`src/rtl/alu_pkg.sv`:
```
// alu_pkg: shared types and constants for the operand-entry front end.
package alu_pkg;

    typedef enum logic [1:0] {
        IDLE,
        PRESS_CHK,
        HELD,
        REL_CHK
    } deb_state_t;

    // 10 ms of stability at a 100 MHz system clock
    localparam int DEB_CYCLES_DEFAULT = 1_000_000;

endpackage

```
`src/rtl/debounce_ch.sv`:
```
// debounce_ch: one button channel - 2-flop synchronizer, press/release qualifier FSM,
// registered level and single-cycle press pulse.
module debounce_ch
    import alu_pkg::*;
#(
    parameter int DEBOUNCE_CYCLES = DEB_CYCLES_DEFAULT
) (
    input  logic clk,
    input  logic rst,
    input  logic raw,
    output logic level,
    output logic pulse
);

    localparam int CW = $clog2(DEBOUNCE_CYCLES);
    localparam logic [CW-1:0] LAST = CW'(DEBOUNCE_CYCLES - 1);

    logic meta, sync;
    logic [CW-1:0] cnt, next_cnt;
    deb_state_t state, next_state;

    always_ff @(posedge clk or posedge rst)
        if (rst) begin
            meta  <= 1'b0;
            sync  <= 1'b0;
            state <= IDLE;
            cnt   <= '0;
            level <= 1'b0;
            pulse <= 1'b0;
        end else begin
            meta  <= raw;
            sync  <= meta;
            state <= next_state;
            cnt   <= next_cnt;
            level <= (next_state == HELD) || (next_state == REL_CHK);
            pulse <= (state == PRESS_CHK) && (next_state == HELD);
        end

    // Counter saturates at LAST by leaving the check state; it never wraps.
    always_comb begin
        next_state = state;
        next_cnt   = cnt;
        case (state)
            IDLE:
                if (sync) begin
                    next_state = PRESS_CHK;
                    next_cnt   = '0;
                end
            PRESS_CHK:
                if (!sync) begin
                    next_state = IDLE;
                    next_cnt   = '0;
                end else if (cnt == LAST) begin
                    next_state = HELD;
                    next_cnt   = '0;
                end else
                    next_cnt = cnt + 1'b1;
            HELD:
                if (!sync) begin
                    next_state = REL_CHK;
                    next_cnt   = '0;
                end
            REL_CHK:
                if (sync) begin
                    next_state = HELD;
                    next_cnt   = '0;
                end else if (cnt == LAST) begin
                    next_state = IDLE;
                    next_cnt   = '0;
                end else
                    next_cnt = cnt + 1'b1;
            default: begin
                next_state = IDLE;
                next_cnt   = '0;
            end
        endcase
    end

endmodule

```
`src/rtl/btn_debounce.sv`:
```
// btn_debounce: N_BTN independent push-button debouncers; btn_pulse[0] feeds the
// operand loader's btn_load.
module btn_debounce
    import alu_pkg::*;
#(
    parameter int N_BTN           = 4,
    parameter int DEBOUNCE_CYCLES = DEB_CYCLES_DEFAULT
) (
    input  logic             clk,
    input  logic             rst,
    input  logic [N_BTN-1:0] btn_raw,
    output logic [N_BTN-1:0] btn_level,
    output logic [N_BTN-1:0] btn_pulse
);

    for (genvar i = 0; i < N_BTN; i++) begin : g_ch
        debounce_ch #(
            .DEBOUNCE_CYCLES(DEBOUNCE_CYCLES)
        ) u_ch (
            .clk  (clk),
            .rst  (rst),
            .raw  (btn_raw[i]),
            .level(btn_level[i]),
            .pulse(btn_pulse[i])
        );
    end

endmodule

```
`config.mk`:
```
export PLATFORM = ihp-sg13g2
export DESIGN_NAME = btn_debounce
export DESIGN_NICKNAME = d
export VERILOG_FILES = /design/src/rtl/alu_pkg.sv /design/src/rtl/debounce_ch.sv /design/src/rtl/btn_debounce.sv
export SDC_FILE = /design/constraint.sdc
export NUM_CORES = 1
export LEC_CHECK = 0
export BUFFER_PORTS_ARGS = -buffer_cell sg13g2_buf_2
export CAP_MARGIN = 20
export CORE_AREA = 24 24 163 166
export DETAILED_ROUTE_END_ITERATION = 6
export DIE_AREA = 0 0 187 190
export GPL_TIMING_DRIVEN = 0
export PLACE_DENSITY = 0.72
export SETUP_SLACK_MARGIN = 0.3
export SLEW_MARGIN = 10
export SYNTH_ARGS = -nofsm -noshare
export SYNTH_HDL_FRONTEND = slang
export SYNTH_SLANG_ARGS = --single-unit
```
`constraint.sdc`:
```
create_clock -name clk -period 3.95 [get_ports clk]
set_input_delay 0.79 -clock clk [delete_from_list [all_inputs] [get_ports clk]]
set_output_delay 0.79 -clock clk [all_outputs]
set_load 0.05 [all_outputs]
```
Word-level counts from Yosys, hierarchy flattened
Cells that the tools add are included.

$add $sub $neg: 4. Eq/ne operators: 32. Multiplexer cells: 52. Reduce and logical (&&, ||, !) cells: 16.

Operators by type and width (count): 2-to-1 mux 20 bit (20); one-hot mux 20 bit (4 select lines) (4); adder 20 x 1 -> 20 bit (second input constant) (4); == test 20 bit (second input constant) (4); 2-to-1 mux 2 bit (24); == test 2 bit (second input constant) (16); one-hot mux 2 bit (4 select lines) (4); == test 2 x 1 -> 1 bit (second input constant) (4); zero test 2 bit (4); != test 2 x 1 -> 1 bit (second input constant) (4); != test 2 bit (second input constant) (4); AND reduction 2 bit (4); logical AND 1 bit (4); logical OR 1 bit (4).

Register bits: 104. Input bits: 6. Output and inout bits: 8. Logic and storage cells: 128.

Logic depth before layout (Yosys ltp)
Gate-level depths: netlist of run 1.

Depth after elaboration: 6. Mapped depth: 9. Depth with buffers taken out: 5.

Modules after synthesis
From an unflattened synthesis of run 1, not the netlist that was laid out.

Cell total of the unflattened synthesis: 622. Area total of the unflattened synthesis: 9793.5 um2.

Modules (own cells, without submodules): debounce_ch at g_ch[0].u_ch ... (instances 3, cells each 151, area an instance 2373.1 um2, sequential area each 1224.7 um2); debounce_ch at g_ch[3].u_ch (instances 1, cells each 169, area an instance 2674.2 um2, sequential area each 1224.7 um2).

Least setup slack after synthesis of run 1
Ideal clock, no wire load.

Path kind: reg-to-reg. Start: reg g_ch[3].u_ch.cnt[1]. End: reg g_ch[3].u_ch.level. Library setup time: 0.118 ns. Arrival time: 1.137 ns. Required time: 3.832 ns. Setup slack: 2.695 ns. Stages on the path, launching flop included: 9. Path buffers: 3. Period minus slack after synthesis: 1.255 ns. Path through: dfrbpq_1 buf_8 and4_1 buf_2 and3_2 buf_8 nand4_1 or2_1 mux2_1.

Cells in the longest elaborated chain, start to end: 6. Elaborated cells on any way between the ends: 9. Classes of those cells: eq/ne: 3; mux: 5; reduce/logical: 1.

RTL lines: start, declared (line debounce_ch.sv:19) `logic [CW-1:0] cnt, next_cnt;`; start signal, assigned (line debounce_ch.sv:34) `cnt <= next_cnt;`; == test 20 bit * (line debounce_ch.sv:53, debounce_ch.sv:67); 2-to-1 mux 2 bit, on equally long branches (line debounce_ch.sv:67, debounce_ch.sv:53); 2-to-1 mux 2 bit, on equally long branches (line debounce_ch.sv:64, debounce_ch.sv:50); one-hot mux 2 bit (4 select lines) * (line debounce_ch.sv:43) `case (state)`; == test 2 bit (line debounce_ch.sv:35) `level <= (next_state == HELD) || (next_state == REL_CHK);`; logical OR 1 bit * (line debounce_ch.sv:35); end signal, assigned (line debounce_ch.sv:35); end, declared (line debounce_ch.sv:11) `output logic level,`.

Every way passes the cells marked *; elsewhere a longest branch is shown, timed or not. A chain may end at the register's enable or synchronous reset.

==> results of run 1 <==
-- registers in the layout, indices dropped and copies added, names as in the netlist --
| signal | flops |
|---|---|
| g_ch.u_ch.cnt | 80 |
| g_ch.u_ch.meta | 4 |
| g_ch.u_ch.sync | 4 |
| g_ch.u_ch.pulse | 4 |
| g_ch.u_ch.state | 4 |
| g_ch.u_ch.level | 4 |
-- worst max path at each step --
| stage | start | end | slack [ps] | cells after the start |
|---|---|---|---|---|
| 2_1_floorplan | rst | g_ch[0].u_ch.cnt[0] | 1230 | 1 |
| 3_3_place_gp | rst | g_ch[0].u_ch.cnt[12] | 560 | 2 |
| 3_5_place_dp | rst | g_ch[0].u_ch.cnt[10] | 2030 | 6 |
| 4_1_cts | rst | g_ch[1].u_ch.cnt[2] | 2320 | 6 |
| 5_1_grt | rst | g_ch[1].u_ch.cnt[2] | 2250 | 6 |
| 6_report | rst | g_ch[1].u_ch.cnt[2] | 2340 | 6 |
-- power by group through the flow --
stage	clock network [W]	registers (W)	logic [W]
global route	0.000976	0.00138	0.0000892
finish	0.000923	0.00138	0.0000800
floorplan	0	0.00140	0.0000520
CTS	0.000934	0.00138	0.0000799
detailed placement	0	0.00140	0.0000789
global placement	0	0.00140	0.0000668
-- kinds of logic (layout without fill, tap and decap cells) --
group	count (synthesis)	in the layout	share of synthesized area [%]
flip-flops	100	100	50.0
XOR/XNOR	9	9	1.33
buffers and inverters	83	166	6.50
multiplexers	4	4	0.741
AND/OR/NAND/NOR	282	282	26.7
AO/OA/AOI/OAI	152	152	14.7
-- cells in the final DEF (no fill, tap or decap), types with 25 or more instances in the layout --
cell type  instances
dfrbpq_1         100
o21ai_1           92
buf_1             79
nand3_1           57
nand2_1           56
inv_1             40
a21oi_1           38
nor2_1            36
nand4_1           28
and2_1            26
buf_2             25
-- critical path: cells and delay by family --
kind / cells / cell delay [ps]
buf+inv: 6 / 930
-- final cells by class --
type / instances / area share, %
timing repair buffer: 54 / 3.77
inverter: 28 / 1.38
buffer: 55 / 4.40
clock buffer: 17 / 6.80
clock inverter: 12 / 0.593
sequential: 100 / 44.4
multi-input combinational: 447 / 38.6
-- layer usage --
layer | GRT usage [%] | wire length, microns | up-vias | share of wire, %
Metal1 | - | - | 2446 | -
Metal2 | 16.9 | 8810 | 2222 | 52
Metal3 | 10.4 | 7440 | 140 | 44
Metal4 | 0 | 639 | 0 | 3.8
Metal5 | 0 | 0 | - | 0
-- cell usage after synthesis (6+ instances only) --
| cell type | n |
|---|---|
| nor4_1 | 15 |
| nand4_1 | 28 |
| and4_1 | 10 |
| a22oi_1 | 13 |
| dfrbpq_1 | 100 |
| nand2b_1 | 14 |
| buf_2 | 12 |
| nand3b_1 | 7 |
| inv_1 | 28 |
| nor2_1 | 36 |
| a21oi_1 | 38 |
| buf_1 | 38 |
| xor2_1 | 6 |
| nand3_1 | 57 |
| nand2_1 | 56 |
| o21ai_1 | 92 |
| nor3_1 | 11 |
| a21o_1 | 9 |
| nor2b_1 | 6 |
| and2_1 | 26 |
-- per-stage QoR --
step,util (%),worst slack (ps)
6_report,58.4,2340
3_3_place_gp,52.5,559
2_1_floorplan,-,1230
3_5_place_dp,54.1,2030
4_1_cts,58.4,2320
5_1_grt,58.4,2250
==> flow_metrics.py, run 1 <==
metrics = {
    "global_routing": {
        "grt_max_degree": 17,
        "grt_pass1_vias": 4702,
        "grt_usage_pct": 6.67,
        "grt_remaining_overflow": 0,
        "grt_antenna_before_repair": 0,
        "grt_pass1_wl_microns": 28300,
    },
    "final_layout": {
        "n_antenna_cell": 0,
        "nFillCells": 994,
        "seq_area_sq_um": 4900,
        "drive_above_1_share_pct": 7.43,
        "multiInputGateArea_sq_um": 4260,
        "fin_area_sq_um": 11000,
        "area_delta_synth_final_pct": 12.6,
        "layout.nets": 709,
        "instances_no_fill": 713,
    },
    "cts": {
        "cts_resized": 0,
        "cts_buffers": 17,
        "clk_latency_ps": 300,
        "clock_path_buffers": 2,
        "clkSlewWorstSetupHoldPaths_ps": 30,
        "cts_tree": "done",
        "cts-hold-fix-buffers": 0,
        "clockRootBuffer": "buf_8",
        "h-tree-depth": 4,
        "cts.sinks": 100,
        "postCtsSetupBuffers": 0,
    },
    "synthesis": {
        "synth_area_per_cell_sq_um": 15.5,
        "yosys_warnings": 1,
        "synth_ff_type": "dfrbpq_1",
        "synth_cell_types": 32,
        "ys_seq_area_share_pct": 50.0,
        "yosys-top-cells-area": "dfrbpq_1 50%, o21ai_1 8.5%, nand3_1 5.3%, nand2_1 4.2%, a21oi_1 3.5%",
        "syn-cell-area_sq_um": 9790,
        "syn_nets": 636,
        "synth_top_area_cell": "dfrbpq_1",
        "syn_inst": 630,
        "ys_ff_latch": 100,
        "synth_top_cell_area_share_pct": 50.0,
    },
    "worst_setup_path": {
        "reg2regPathDepth": 10,
        "endpoint_kind": "asynchronous set/reset pin",
        "cp-start-kind": "primary input",
        "arrival_ps": 1720,
        "r2r_end": "g_ch[3].u_ch.cnt[19]",
        "reg2reg_slack_ps": 2400,
        "crit_chain": "buf_2 > inv_1 > buf_1 > buf_1 > buf_1 > buf_1",
        "slowest_stage": "buf_1",
        "r2r_start": "g_ch[3].u_ch.cnt[1]",
        "slowest_delay_ps": 260,
        "crit_path_max_fanout": 8,
        "path_common_cell": "buf_1",
        "worstSetupPathType": "in -> async",
        "crit_required_ps": 4060,
    },
    "power_and_ir_drop": {
        "p_int_w": 0.00202,
        "p_total_w": 0.00239,
        "pwr-share-comb_pct": 3.4,
        "power.switching_fraction_pct": 15.4,
        "power-per-cell-area_nw_per_um2": 216,
        "switchingPower_w": 0.000367,
        "clkPwrFrac_pct": 38.7,
        "ir_drop_mv": 3.60,
        "power_leakage_nw": 552,
        "power_frac_seq_pct": 58.0,
    },
    "min_path": {
        "min-delay-path-class": "reg -> reg",
        "whs_endpoint": "g_ch[0].u_ch.sync",
        "hp-start": "g_ch[0].u_ch.meta",
        "hold_path_depth": 0,
    },
    "sta": {
        "holdWs_ps": 197,
        "max_freq_mhz": 621,
        "fin_setup_tns_ps": 0,
        "finalCritPeriodShare_pct": 40.8,
        "period_needed_ps": 1610,
        "rsz0062_at_grt": "false",
        "drv_fanout": 1,
        "hold_viol_final": 0,
        "finalSetupViolations": 0,
        "finClkSkew_ps": 6.41,
        "tightest_slew_ps": 348,
        "maxSlewViolCount": 0,
        "maxSlewHeadroom_pct": 86.1,
    },
    "routing": {
        "vias_per_cell": 6.74,
        "routed_wl_microns": 16900,
        "drc": 0,
        "ant_nets": 0,
        "firstDrtPassIters": 5,
        "drt_iter0_markers": 347,
        "wl_per_cell_microns": 23.7,
        "via_count": 4808,
    },
    "die": {
        "io_pins": 14,
        "core.rowCount": 36,
        "die_h_microns": 190,
        "dieArea_sq_um": 35500,
        "die-width_microns": 187,
        "n_tap_cell": 0,
        "coreArea_sq_um": 18900,
        "start_util_pct": 51.9,
    },
    "job": {
        "maxCapViolations": 0,
    },
    "place": {
        "dp_cells": 684,
        "dp_hpwl_microns": 12200,
        "post_dp_cell_area_sq_um": 10200,
        "port-buffer-count": 13,
        "gp_congestion": 0.481,
    },
    "run_status": {
        "violations": "max-fanout violations",
        "status": "finished, violations left",
    },
}
(Power assumes the default switching activity.)
==> run 2: changes to the inputs <==
--- a/config.mk
+++ b/config.mk
@@ -5,13 +5,14 @@
 export SDC_FILE = /design/constraint.sdc
 export NUM_CORES = 1
 export LEC_CHECK = 0
+export ABC_AREA = 1
 export BUFFER_PORTS_ARGS = -buffer_cell sg13g2_buf_2
 export CAP_MARGIN = 20
-export CORE_AREA = 24 24 163 166
+export CORE_AREA = 24 24 157 160
 export DETAILED_ROUTE_END_ITERATION = 6
-export DIE_AREA = 0 0 187 190
+export DIE_AREA = 0 0 181 184
 export GPL_TIMING_DRIVEN = 0
-export PLACE_DENSITY = 0.72
+export PLACE_DENSITY = 0.75
 export SETUP_SLACK_MARGIN = 0.3
 export SLEW_MARGIN = 10
 export SYNTH_ARGS = -nofsm -noshare
==> constraint.sdc (replaced) <==
create_clock -name clk -period 1.3 [get_ports clk]
set_input_delay 0.26 -clock clk [delete_from_list [all_inputs] [get_ports clk]]
set_output_delay 0.26 -clock clk [all_outputs]
set_load 0.05 [all_outputs]
==> run 2 against run 1 <==
Net effect:
- the run ends with max-fanout violations, negative setup slack unresolved
- global-route usage increased by 1.5 points
- final cell count up 33%
- worst hold slack better by 1.1 ps
- design area is 19% higher
- power rose to 2.7 times the previous value
- non-clock buffer count grew 215
- setup slack worse by 2900 ps
- core utilization is 16 points higher
- first-iteration DRC count rose by 38%
- largest cell class unchanged
- largest power group unchanged
==> flow_metrics.py, run 2 <==
metrics = {
    "routing": {
        "vias_per_cell": 6.26,
        "ant_nets": 0,
        "routed_wl_microns": 23800,
        "wl_per_cell_microns": 25.2,
        "firstDrtPassIters": 4,
        "drc": 0,
        "via_count": 5929,
        "drt_iter0_markers": 478,
    },
    "synthesis": {
        "syn-cell-area_sq_um": 8980,
        "ys_seq_area_share_pct": 54.5,
        "yosys_warnings": 1,
        "ys_ff_latch": 100,
        "synth_top_cell_area_share_pct": 54.5,
        "synth.most_common_cell": "nand2_1",
        "yosys-top-cells-area": "dfrbpq_1 55%, nand2_1 9.3%, o21ai_1 6.9%, inv_1 6.6%, nand3_1 6.2%",
        "synth_cell_types": 24,
        "syn_inst": 608,
        "synth_ff_type": "dfrbpq_1",
        "synth_area_per_cell_sq_um": 14.8,
        "syn_nets": 614,
        "synth_common_cells": "115 x nand2_1, 109 x inv_1, 100 x dfrbpq_1, 68 x o21ai_1, 61 x nand3_1",
        "synth_top_area_cell": "dfrbpq_1",
    },
    "final_layout": {
        "n_antenna_cell": 0,
        "largest-register": "g_ch.u_ch.cnt",
        "nFillCells": 660,
        "instances_no_fill": 947,
        "fin_util_pct": 74.7,
        "largest_reg_flops": 80,
        "layout.nets": 940,
        "seq_area_sq_um": 4930,
        "area_delta_synth_final_pct": 46.3,
        "multiInputGateArea_sq_um": 3720,
        "final_common_cell": "buf_1",
        "drive_above_1_share_pct": 29.1,
        "final_cell_mix": "218 x buf_1, 95 x inv_1, 85 x dfrbpq_1",
    },
    "worst_setup_path": {
        "reg2regPathDepth": 23,
        "reg2reg_slack_ps": -520,
        "crit_path_max_fanout": 2,
        "cp-start-kind": "register",
        "r2r_end": "g_ch[2].u_ch.cnt[2]",
        "endpoint_kind": "register",
        "crit_required_ps": 1520,
        "arrival_ps": 2040,
        "r2r_start": "g_ch[2].u_ch.cnt[1]",
        "worstSetupPathType": "reg -> reg",
    },
    "die": {
        "io_pins": 14,
        "core.rowCount": 35,
        "start_util_pct": 51.1,
        "n_tap_cell": 0,
        "die-width_microns": 181,
        "coreArea_sq_um": 17600,
        "dieArea_sq_um": 33300,
        "die_h_microns": 184,
    },
    "cts": {
        "h-tree-depth": 4,
        "clkSlewWorstSetupHoldPaths_ps": 40,
        "clockRootBuffer": "buf_4",
        "cts.sinks": 100,
        "cts_tree": "done",
        "cts_buffers": 17,
        "clk_latency_ps": 350,
        "clock_path_buffers": 2,
    },
    "sta": {
        "hold_viol_final": 0,
        "fin_setup_tns_ps": -23000,
        "layout_setup_ws_ps": -521,
        "max_freq_mhz": 549,
        "finClkSkew_ps": 6.60,
        "finalCritPeriodShare_pct": 140,
        "finalSetupViolations": 68,
        "tightest_slew_ps": 277,
        "rsz0062_at_grt": "true",
        "maxSlewViolCount": 0,
        "maxSlewHeadroom_pct": 89.0,
        "drv_fanout": 1,
        "period_needed_ps": 1820,
    },
    "power_and_ir_drop": {
        "ir_drop_mv": 7.73,
        "power_leakage_nw": 405,
        "power-per-cell-area_nw_per_um2": 490,
    },
    "run_status": {
        "violations": "max-fanout violations, negative setup slack",
        "status": "finished, violations left",
    },
    "global_routing": {
        "grt_pass1_vias": 5284,
        "grt_antenna_before_repair": 0,
        "grt_usage_pct": 8.16,
        "grt_max_degree": 17,
        "grt_pass1_wl_microns": 32300,
        "grt_remaining_overflow": 0,
    },
    "min_path": {
        "whs_endpoint": "g_ch[2].u_ch.sync",
        "hold_path_depth": 0,
        "min-delay-path-class": "reg -> reg",
        "hp-start": "g_ch[2].u_ch.meta",
    },
    "place": {
        "gp_congestion": 0.485,
        "dp_hpwl_microns": 10700,
        "port-buffer-count": 13,
        "dp_cells": 650,
        "pre_cts_ws_ps": -622,
    },
    "job": {
        "maxCapViolations": 0,
    },
}
-- run 2: changes by cell type after synthesis, moves of 8 or more --
cell      delta
a21o_1       -8
a21oi_1     -24
and2_1      -26
and4_1      -10
buf_1       -21
buf_2       -12
inv_1       +81
nand2_1     +59
nand2b_1     -8
nand4_1     -10
nor4_1      -11
o21ai_1     -24
-- run 2: worst max path at each step --
stage	slack, ps	cells past startpoint	start	to
4_1_cts	-320	14	g_ch[0].u_ch.cnt[0]	g_ch[0].u_ch.cnt[19]
5_1_grt	-640	14	g_ch[3].u_ch.cnt[1]	g_ch[3].u_ch.cnt[18]
3_5_place_dp	-620	13	g_ch[0].u_ch.cnt[0]	g_ch[0].u_ch.cnt[19]
3_3_place_gp	-570	13	g_ch[0].u_ch.cnt[1]	g_ch[0].u_ch.cnt[19]
6_report	-520	23	g_ch[2].u_ch.cnt[1]	g_ch[2].u_ch.cnt[2]
2_1_floorplan	-330	13	g_ch[0].u_ch.cnt[1]	g_ch[0].u_ch.cnt[19]
-- run 2: layout make-up --
| cell class | instances | share of cell area, % |
|---|---|---|
| sequential | 100 | 37.5 |
| multi-input combinational | 380 | 28.3 |
| clock buffer | 20 | 3.15 |
| buffer | 17 | 2.22 |
| inverter | 111 | 5.18 |
| timing repair buffer | 307 | 23.1 |
| clock inverter | 12 | 0.497 |
-- run 2: logic make-up after synthesis --
kind of cell / Yosys count / synth area share (%)
simple gates: 282 / 26.7
buf+inv: 128 / 8.18
flops: 100 / 54.5
compound gates: 91 / 9.39
xor+xnor: 7 / 1.13
-- run 2: where the power goes --
group,switching [W],internal [W],total (W)
sequential,0.0000245,0.00422,0.00424
clock,0.000854,0.000986,0.00184
combinational,0.000206,0.000149,0.000356
total,0.00108,0.00535,0.00644
-- run 2: per-layer routing --
metal	vias up	wire (microns)	track usage, %
Metal5	-	5	0
Metal4	2	3000	0.611
Metal3	455	8250	10.6
Metal2	2762	12600	23.1
Metal1	2710	-	-
-- run 2: what timing repair did --
item,CTS,global route
gates resized for setup,133,124
pin swaps,77,73
endpoints found under the hold margin,3,1
setup buffers,210,51
setup endpoints to repair,94,98
hold buffers,3,1
-- run 2: critical path: stages (launching register included) --
cell and delay (ps):
dfrbpq_2 200, nand2_2 70, buf_1 70, buf_1 60, buf_1 60, buf_1 60, buf_1 60, buf_1 60
buf_1 60, buf_1 70, buf_2 80, buf_1 70, buf_1 60, buf_1 60, buf_1 60, buf_1 70
buf_2 80, buf_1 70, buf_1 70, buf_1 60, buf_2 70, nand2_1 40, nand3_1 70, o21ai_1 50
-- run 2: through the flow --
stage / hold WS, ps / power [W] / cell area (sq um)
after floorplan: 184 / 0.00441 / 9090
after global placement: 186 / 0.00445 / 9210
after detailed placement: 188 / 0.00448 / 9420
after CTS: 3.07 / 0.00632 / 12100
after global routing: 203 / 0.00660 / 13100
final: 198 / 0.00644 / 13100
==> run 3: changes to the inputs <==
--- a/config.mk
+++ b/config.mk
@@ -14,6 +14,7 @@
 export GPL_TIMING_DRIVEN = 0
 export PLACE_DENSITY = 0.75
 export SETUP_SLACK_MARGIN = 0.3
+export SKIP_CTS_REPAIR_TIMING = 1
 export SLEW_MARGIN = 10
 export SYNTH_ARGS = -nofsm -noshare
 export SYNTH_HDL_FRONTEND = slang
==> run 3 against run 2 <==
Net effect:
- first-iteration DRC count shrank 17%
- clock power is essentially flat
- setup slack lost 320 ps
- sequential share of layout area grew 1.9 points
- global-route usage shrank 2.1 points
- sequential power is essentially flat
- die area is the same
- the flow still finishes with violations (max-fanout violations, negative setup slack)
- critical path type unchanged
==> flow_metrics.py, run 3 (synthesis gave the netlist of run 2 again) <==
metrics = {
    "run_status": {
        "status": "finished, violations left",
        "violations": "max-fanout violations, negative setup slack",
    },
    "sta": {
        "finClkSkew_ps": 7.43,
        "rsz0062_at_grt": "true",
        "finalSetupViolations": 52,
        "finalCritPeriodShare_pct": 165,
        "holdWs_ps": 197,
        "drv_fanout": 1,
        "max_freq_mhz": 467,
        "layout_setup_ws_ps": -840,
        "tightest_slew_ps": 289,
        "period_needed_ps": 2140,
        "hold_viol_final": 0,
        "maxSlewViolCount": 0,
        "maxSlewHeadroom_pct": 88.5,
    },
    "final_layout": {
        "fin_area_sq_um": 12500,
        "instances_no_fill": 893,
        "seq_area_sq_um": 4920,
        "area_delta_synth_final_pct": 39.1,
        "layout.nets": 886,
        "n_antenna_cell": 0,
        "largest-register": "g_ch.u_ch.cnt",
        "fin_util_pct": 71.0,
        "nFillCells": 718,
        "largest_reg_flops": 80,
        "drive_above_1_share_pct": 24.3,
        "final_common_cell": "buf_1",
        "final_cell_mix": "209 x buf_1, 98 x inv_1, 86 x dfrbpq_1",
        "multiInputGateArea_sq_um": 3680,
    },
    "worst_setup_path": {
        "crit_chain": "nand2_2 > inv_4 > nand4_1 > nor2_2 > nand3_1 > buf_1 > buf_1 > buf_1 > buf_1 > buf_1 > buf_1 > buf_1 > buf_1 > buf_1 > buf_1 > buf_1 > buf_1 > buf_1 > buf_1 > nand3_1 > o21ai_1",
        "slowest_delay_ps": 200,
        "endpoint_kind": "register",
        "cp-start-kind": "register",
        "critical_path_buf_inv_count": 15,
        "slowest_stage": "dfrbpq_2",
        "critical_path.top_delay_family": "buffers and inverters",
        "arrival_ps": 2360,
        "worstSetupPathType": "reg -> reg",
        "path_common_cell": "buf_1",
        "crit_path_max_fanout": 3,
        "crit_required_ps": 1520,
    },
    "cts": {
        "clockRootBuffer": "buf_4",
        "cts.sinks": 100,
        "clock_path_buffers": 2,
        "h-tree-depth": 4,
        "cts_tree": "done",
        "cts_buffers": 17,
        "clkSlewWorstSetupHoldPaths_ps": 40,
        "clk_latency_ps": 350,
    },
    "routing": {
        "via_count": 5436,
        "drt_iter0_markers": 395,
        "firstDrtPassIters": 4,
        "vias_per_cell": 6.09,
        "wl_per_cell_microns": 23.2,
        "routed_wl_microns": 20700,
        "ant_nets": 0,
        "drc": 0,
    },
    "power_and_ir_drop": {
        "power_leakage_nw": 428,
        "ir_drop_mv": 5.72,
        "power-per-cell-area_nw_per_um2": 515,
    },
    "global_routing": {
        "grt_usage_pct": 6.07,
        "grt_antenna_before_repair": 0,
        "grt_pass1_vias": 4177,
        "grt_max_degree": 17,
        "grt_remaining_overflow": 0,
        "grt_pass1_wl_microns": 24300,
    },
    "die": {
        "die-width_microns": 181,
        "die_h_microns": 184,
        "dieArea_sq_um": 33300,
        "start_util_pct": 51.1,
        "coreArea_sq_um": 17600,
        "n_tap_cell": 0,
        "core.rowCount": 35,
        "io_pins": 14,
    },
    "place": {
        "gp_congestion": 0.485,
        "post_dp_cell_area_sq_um": 9420,
        "dp_hpwl_microns": 10700,
        "pre_cts_ws_ps": -622,
        "dp_cells": 650,
        "port-buffer-count": 13,
    },
    "min_path": {
        "min-delay-path-class": "reg -> reg",
    },
    "job": {
        "maxCapViolations": 0,
    },
}
==> run 3: cell count changes in the layout (fill, tap and decap cells not counted), sizes merged <==
cell  change
buf      -54
==> run 3: final timing paths <==
kind,from,to,slack (ps),depth (start not counted)
max,g_ch[0].u_ch.cnt[0],g_ch[0].u_ch.cnt[7],-840,21
min,g_ch[2].u_ch.meta,g_ch[2].u_ch.sync,200,0
max reg2reg,g_ch[0].u_ch.cnt[0],g_ch[0].u_ch.cnt[7],-840,21
min reg2reg,g_ch[2].u_ch.meta,g_ch[2].u_ch.sync,200,0
max in group asynchronous,rst,g_ch[1].u_ch.state[0],500,5
min in group asynchronous,rst,g_ch[0].u_ch.sync,360,3
==> run 3: power breakdown <==
part           switching [W]  internal (W)
Combinational       0.000203      0.000175
Clock               0.000827      0.000984
Sequential         0.0000273       0.00422
==> run 3: stage by stage <==
stage / total power (W) / TNS [ps]
after floorplan: 0.00441 / -5510
after global placement: 0.00445 / -11330
after detailed placement: 0.00448 / -14180
after CTS: 0.00625 / -14910
after global routing: 0.00661 / -28200
final: 0.00643 / -22680
==> run 3: cell type report <==
| type | count | area share, % |
|---|---|---|
| inverter | 111 | 5.35 |
| multi-input combinational | 380 | 29.4 |
| timing repair buffer | 253 | 19.6 |
| clock inverter | 12 | 0.523 |
| sequential | 100 | 39.4 |
| clock buffer | 20 | 3.31 |
| buffer | 17 | 2.37 |
==> run 3: routing by layer <==
metal / GRT usage, % / up-vias / wire [microns]
Metal1: - / 2614 / -
Metal2: 15.8 / 2458 / 10500
Metal3: 9.18 / 358 / 7560
Metal4: 0.0679 / 6 / 2650
Metal5: 0 / - / 13
